**src/rtl/video_timing_gen.sv**
```systemverilog
// Raster timing and test-pattern source for one pixel clock domain.
// Outputs are the registered decode of the (h,v) counters, one cycle behind them.
module video_timing_gen #(
    parameter int H_ACTIVE = 640,
    parameter int H_FP     = 16,
    parameter int H_SYNC   = 96,
    parameter int H_BP     = 48,
    parameter int V_ACTIVE = 480,
    parameter int V_FP     = 10,
    parameter int V_SYNC   = 2,
    parameter int V_BP     = 33,
    parameter bit HS_POL   = 1'b0,
    parameter bit VS_POL   = 1'b0
) (
    input  logic        i_clk,
    input  logic        i_rst,
    input  logic [1:0]  i_pattern,
    output logic        o_hs,
    output logic        o_vs,
    output logic        o_de,
    output logic [11:0] o_x,
    output logic [11:0] o_y,
    output logic        o_frame_start,
    output logic [7:0]  o_red,
    output logic [7:0]  o_green,
    output logic [7:0]  o_blue
);

    localparam int H_TOTAL = H_ACTIVE + H_FP + H_SYNC + H_BP;
    localparam int V_TOTAL = V_ACTIVE + V_FP + V_SYNC + V_BP;

    localparam logic [11:0] H_ACT    = 12'(H_ACTIVE);
    localparam logic [11:0] H_LAST   = 12'(H_TOTAL - 1);
    localparam logic [11:0] HS_START = 12'(H_ACTIVE + H_FP);
    localparam logic [11:0] HS_END   = 12'(H_ACTIVE + H_FP + H_SYNC);
    localparam logic [11:0] V_ACT    = 12'(V_ACTIVE);
    localparam logic [11:0] V_LAST   = 12'(V_TOTAL - 1);
    localparam logic [11:0] VS_START = 12'(V_ACTIVE + V_FP);
    localparam logic [11:0] VS_END   = 12'(V_ACTIVE + V_FP + V_SYNC);
    localparam logic [11:0] BAR_LOAD = 12'(H_ACTIVE / 8 - 1);

    localparam logic [1:0] PAT_BARS    = 2'b00;
    localparam logic [1:0] PAT_GRAD    = 2'b01;
    localparam logic [1:0] PAT_CHECKER = 2'b10;
    localparam logic [1:0] PAT_BLACK   = 2'b11;

    logic [11:0] h;
    logic [11:0] v;
    logic [11:0] bar_cnt;
    logic [2:0]  bar_idx;
    logic [1:0]  pat_q;

    logic        h_last;
    logic        v_last;
    logic        at_origin;
    logic        de_c;
    logic        hs_act;
    logic        vs_act;
    logic [1:0]  pat_eff;
    logic [23:0] rgb_c;

    assign h_last    = (h == H_LAST);
    assign v_last    = (v == V_LAST);
    assign at_origin = (h == 12'd0) && (v == 12'd0);
    assign de_c      = (h < H_ACT) && (v < V_ACT);
    assign hs_act    = (h >= HS_START) && (h < HS_END);
    assign vs_act    = (v >= VS_START) && (v < VS_END);
    // The latch and its first use share the origin edge, so bypass the register there.
    assign pat_eff   = at_origin ? i_pattern : pat_q;

    always_ff @(posedge i_clk) begin
        if (i_rst) begin
            h       <= '0;
            v       <= '0;
            bar_cnt <= BAR_LOAD;
            bar_idx <= '0;
            pat_q   <= PAT_BLACK;
        end else begin
            if (h_last) begin
                h <= '0;
                v <= v_last ? 12'd0 : v + 12'd1;
            end else begin
                h <= h + 12'd1;
            end

            if (at_origin) begin
                pat_q <= i_pattern;
            end

            if (h_last) begin
                bar_cnt <= BAR_LOAD;
                bar_idx <= '0;
            end else if (bar_cnt == 12'd0) begin
                bar_cnt <= BAR_LOAD;
                bar_idx <= bar_idx + 3'd1;
            end else begin
                bar_cnt <= bar_cnt - 12'd1;
            end
        end
    end

    always_comb begin
        rgb_c = '0;
        case (pat_eff)
            PAT_BARS: begin
                case (bar_idx)
                    3'd0:    rgb_c = 24'hFFFFFF;
                    3'd1:    rgb_c = 24'hFFFF00;
                    3'd2:    rgb_c = 24'h00FFFF;
                    3'd3:    rgb_c = 24'h00FF00;
                    3'd4:    rgb_c = 24'hFF00FF;
                    3'd5:    rgb_c = 24'hFF0000;
                    3'd6:    rgb_c = 24'h0000FF;
                    default: rgb_c = 24'h000000;
                endcase
            end
            PAT_GRAD:    rgb_c = {3{h[9:2]}};
            PAT_CHECKER: rgb_c = (h[5] ^ v[5]) ? 24'hFFFFFF : 24'h000000;
            default:     rgb_c = 24'h000000;
        endcase
        if (!de_c) begin
            rgb_c = '0;
        end
    end

    always_ff @(posedge i_clk) begin
        if (i_rst) begin
            o_hs          <= ~HS_POL;
            o_vs          <= ~VS_POL;
            o_de          <= 1'b0;
            o_x           <= '0;
            o_y           <= '0;
            o_frame_start <= 1'b0;
            o_red         <= '0;
            o_green       <= '0;
            o_blue        <= '0;
        end else begin
            o_hs          <= hs_act ? HS_POL : ~HS_POL;
            o_vs          <= vs_act ? VS_POL : ~VS_POL;
            o_de          <= de_c;
            o_x           <= h;
            o_y           <= v;
            o_frame_start <= at_origin;
            {o_red, o_green, o_blue} <= rgb_c;
        end
    end

endmodule

```
**config.mk**
```make
export PLATFORM = asap7
export DESIGN_NAME = video_timing_gen
export DESIGN_NICKNAME = d
export VERILOG_FILES = /design/src/rtl/video_timing_gen.sv
export SDC_FILE = /design/constraint.sdc
export NUM_CORES = 1
export LEC_CHECK = 0
export ABC_AREA = 1
export ABC_CLOCK_PERIOD_IN_PS = 320
export CORE_ASPECT_RATIO = 0.6
export CORE_MARGIN = 1
export CORE_UTILIZATION = 50
export CORNER = BC
export CTS_BUF_LIST = BUFx8_ASAP7_75t_R
export DETAILED_ROUTE_END_ITERATION = 7
export DONT_BUFFER_PORTS = 1
export GPL_TIMING_DRIVEN = 0
export PLACE_DENSITY = 0.67
export SLEW_MARGIN = 40
export SYNTH_ARGS = -nofsm -noshare
export SYNTH_HDL_FRONTEND = slang
export SYNTH_SLANG_ARGS = --single-unit
```
**constraint.sdc**
```tcl
# times in ps, capacitances in fF
create_clock -name i_clk -period 320 [get_ports i_clk]
set_clock_uncertainty 10 [all_clocks]
set_input_delay 48 -clock i_clk [delete_from_list [all_inputs] [get_ports i_clk]]
set_output_delay 48 -clock i_clk [all_outputs]
set_load 2 [all_outputs]
```
==> run_results.csv <==
group,metric,value,unit
setup_path,cp_cell_sequence,"NAND2x1 -> NOR2x2 -> NAND2x1 -> INVx2 -> NAND3x2 -> NAND2x2 -> INVx6 -> OAI21x1 -> BUFx12f -> AOI21x1",
timing,hold_ws,11.08,ps
routing,drt_iter0_drc,59,
setup_path,rr_endpoint,"o_red[2]$_SDFF_PP0_",
synthesis,yosys_warnings,1,
global_route,grt_usage,7.153,%
routing,dr_wl_m4,104,um
synthesis,synth_nets,464,
cells_and_area,seq_area,27.12,sq um
cts,cts_resized,0,
setup_path,crit_top_cell,"NAND2x1",
synthesis,synth_most_common_cell,"DFFHQNx1",
setup_path,critical_path.endpoint_type,"register",
power,max-vdd-ir-drop,3.476,mV
cts,cts_buffers,9,
floorplanning,dieArea,173.2,sq um
cts,cts-hold-fix-buffers,0,
timing,rsz0062_at_grt,"false",
cts,insertion_delay,43,ps
timing,final.setup.tns,0,ps
timing,min_period_over_period,85.17,%
setup_path,crit_type,"reg -> reg",
placed_design,io_buffers,0,
synthesis,synthArstFlopShare,0,%
routing,drcViolationCount,0,
placed_design,hpwl,741.1,um
synthesis,synth_area,61.67,sq um
synthesis,synth_common_cells,"93 x DFFHQNx1, 89 x INVx1, 63 x NOR2x1",
cts,cts_root_buf,"BUFx8",
hold_path,min_to,"o_y[5]$_SDFF_PP0_",
cells_and_area,fin_area,66.25,sq um
hold_path,hp-class,"in -> reg",
cts,cts_tree,"built",
synthesis,syn_area_per_cell,0.1341,sq um
floorplanning,die_y,10.60,um
power,power_density,13170,nW/um^2
cts,clk_pin_slew,15,ps
timing,maxSlewHeadroom,74.24,%
synthesis,synth_ff_type,"DFFHQNx1",
timing,tightest_slew,82.44,ps
synthesis,synth_cell_type_count,32,
setup_path,crit_family,"simple AND/OR/NAND/NOR gates",
cts,clock_path_buffers,2,
cells_and_area,final_util,55.31,%
global_route,overflow,0,
setup_path,slowest_delay,53,ps
setup_path,path_buf_inv,3,
hold_path,hp-start,"i_rst",
setup_path,critical_path.slowest_cell,"DFFHQNx1",
placed_design,placed_area,63.48,sq um
timing,setup_viol,0,
placed_design,place_congestion,0.5670,
floorplanning,initial_utilization,51.49,%
power,p_leak,0.04040,uW
synthesis,syn_inst,460,
routing,num_vias,3468,
timing,slew_viol_final,0,
setup_path,critPathMaxFanout,10,
routing,wl_m2,460,um
timing,hold_viol,0,
cells_and_area,drive_above_1_share,19.54,%
setup_path,ff2ff_setup_slack,47,ps
setup_path,worst_ep_arrival_time,294,ps
hold_path,min_path_cells,2,
synthesis,seq_area_frac_synth,43.97,%
synthesis,synth_simple_gate_area_share,29.76,%
routing,ant_nets,0,
floorplanning,ioPinCount,56,
run_status,status,"finished clean",
synthesis,synth_comb_area_leader,"simple AND/OR/NAND/NOR gates",
cells_and_area,antennaDiodeCount,0,
timing,max_freq,3669,MHz
synthesis,synth.area.top_cells,"DFFHQNx1 44%, NOR2x1 8.9%, INVx1 6.3%",
cells_and_area,multiInputGateArea,27.63,sq um
synthesis,synth_area_leader_cell,"DFFHQNx1",
synthesis,ys_ff_latch,93,
cells_and_area,fin_nets,475,
global_route,grt_pass1_vias,3218,
synthesis,synth_xor_area_share,3.121,%
setup_path,start_kind,"register",
cts,cts_setup_buffers,0,
routing,detailroute.wirelength.m3,366,um
floorplanning,die_w,16.34,um
routing,drt_pass1_iterations,3,
floorplanning,core,119.8,sq um
synthesis,synth_adder_area_share,0,%
power,total_power,872.3,uW
synthesis,synth-compound-area-share,11.91,%
cells_and_area,areaGrowthSynthToFinish,7.424,%
routing,via_per_inst,6.446,
setup_path,reg2reg_depth,10,
routing,drt-wirelength-per-cell,1.788,um
setup_path,required,341,ps
cells_and_area,fillers,604,
cts,h-tree-depth,3,
timing,period_needed,272.6,ps
routing,drt_wl_total,962,um
setup_path,worstReg2RegStart,"v[11]$_SDFFE_PP0P_",
synthesis,yosys.area.top_type_share,43.97,%
cts,clkSinkCount,93,
global_route,grt_pass1_wl,1.551,mm
global_route,grt_max_degree,19,
floorplanning,rows,31,
run,cap_violations,0,
[cell type report]
| cell class | instances | share of cell area (%) |
|---|---|---|
| Clock inverter | 7 | 1.805 |
| Tap cell | 62 | 2.729 |
| Buffer | 22 | 4.203 |
| Sequential cell | 93 | 40.93 |
| Clock buffer | 9 | 2.377 |
| Inverter | 92 | 6.250 |
| Multi-Input combinational cell | 253 | 41.70 |
[stage by stage]
stage | setup WS, ps | cells
CTS | 50.57 | 538
finish | 47.45 | 538
global placement | 53.58 | 522
detailed placement | 53.37 | 522
floorplan | 70.57 | 460
global route | 37.10 | 538
[cells by family (layout without fill, tap and decap cells)]
family                 after synthesis  in the layout
AND/OR/NAND/NOR                    176            176
buffers and inverters              114            130
flip-flops                          93             93
AO/OA/AOI/OAI                       65             65
XOR/XNOR                            12             12
[cell usage in the layout (no fill, tap or decap), types with 2 or more instances in the layout]
master / count
NAND2x1: 32
CKINVDCx5p33: 2
AND3x1: 22
AND2x2: 8
INVx5: 2
BUFx2: 7
AOI211x1: 2
NAND3x1: 11
BUFx12f: 2
INVx2: 2
BUFx6f: 9
INVx8: 2
NOR3x1: 9
NAND2x2: 8
OAI21x1: 8
NOR2x2: 11
AO21x1: 10
OA21x2: 10
AOI21x1: 33
DFFHQNx1: 93
INVx1: 89
BUFx8: 9
BUFx4f: 3
OR4x1: 8
NOR2x1: 63
XOR2x2: 11
[routing by layer]
metal  up-vias  global-route usage, %  share of wire, %
M7           -                      0                 0
M6           0                      0                 0
M5           0                  2.293               3.1
M4          33                  2.963                11
M3         189                  10.79                38
M2        1820                  19.39                48
M1        1426                      -                 -
[flip-flops by register name, indices dropped and copies added, names as in the netlist, 3 cells and up]
| signal | count |
|---|---|
| o_blue | 8 |
| h | 12 |
| o_x | 12 |
| o_green | 8 |
| o_red | 8 |
| o_y | 12 |
| v | 12 |
| bar_cnt | 12 |
| bar_idx | 3 |
[worst max-delay path by stage]
| stage | startpoint | to | slack (ps) | cells after the start |
|---|---|---|---|---|
| 2_1_floorplan | v[11]$_SDFFE_PP0P_ | o_red[0]$_SDFF_PP0_ | 71 | 10 |
| 3_3_place_gp | v[11]$_SDFFE_PP0P_ | o_green[0]$_SDFF_PP0_ | 54 | 10 |
| 3_5_place_dp | v[11]$_SDFFE_PP0P_ | o_blue[1]$_SDFF_PP0_ | 53 | 10 |
| 4_1_cts | v[11]$_SDFFE_PP0P_ | o_blue[1]$_SDFF_PP0_ | 51 | 10 |
| 5_1_grt | v[11]$_SDFFE_PP0P_ | o_red[2]$_SDFF_PP0_ | 37 | 10 |
| 6_report | v[11]$_SDFFE_PP0P_ | o_red[2]$_SDFF_PP0_ | 47 | 10 |
[power breakdown]
part | internal (uW) | switching, uW
combinational | 26.5 | 59.2
clock | 147 | 181
sequential | 453 | 4.87
Note: power is estimated with default switching activity, not from simulation.
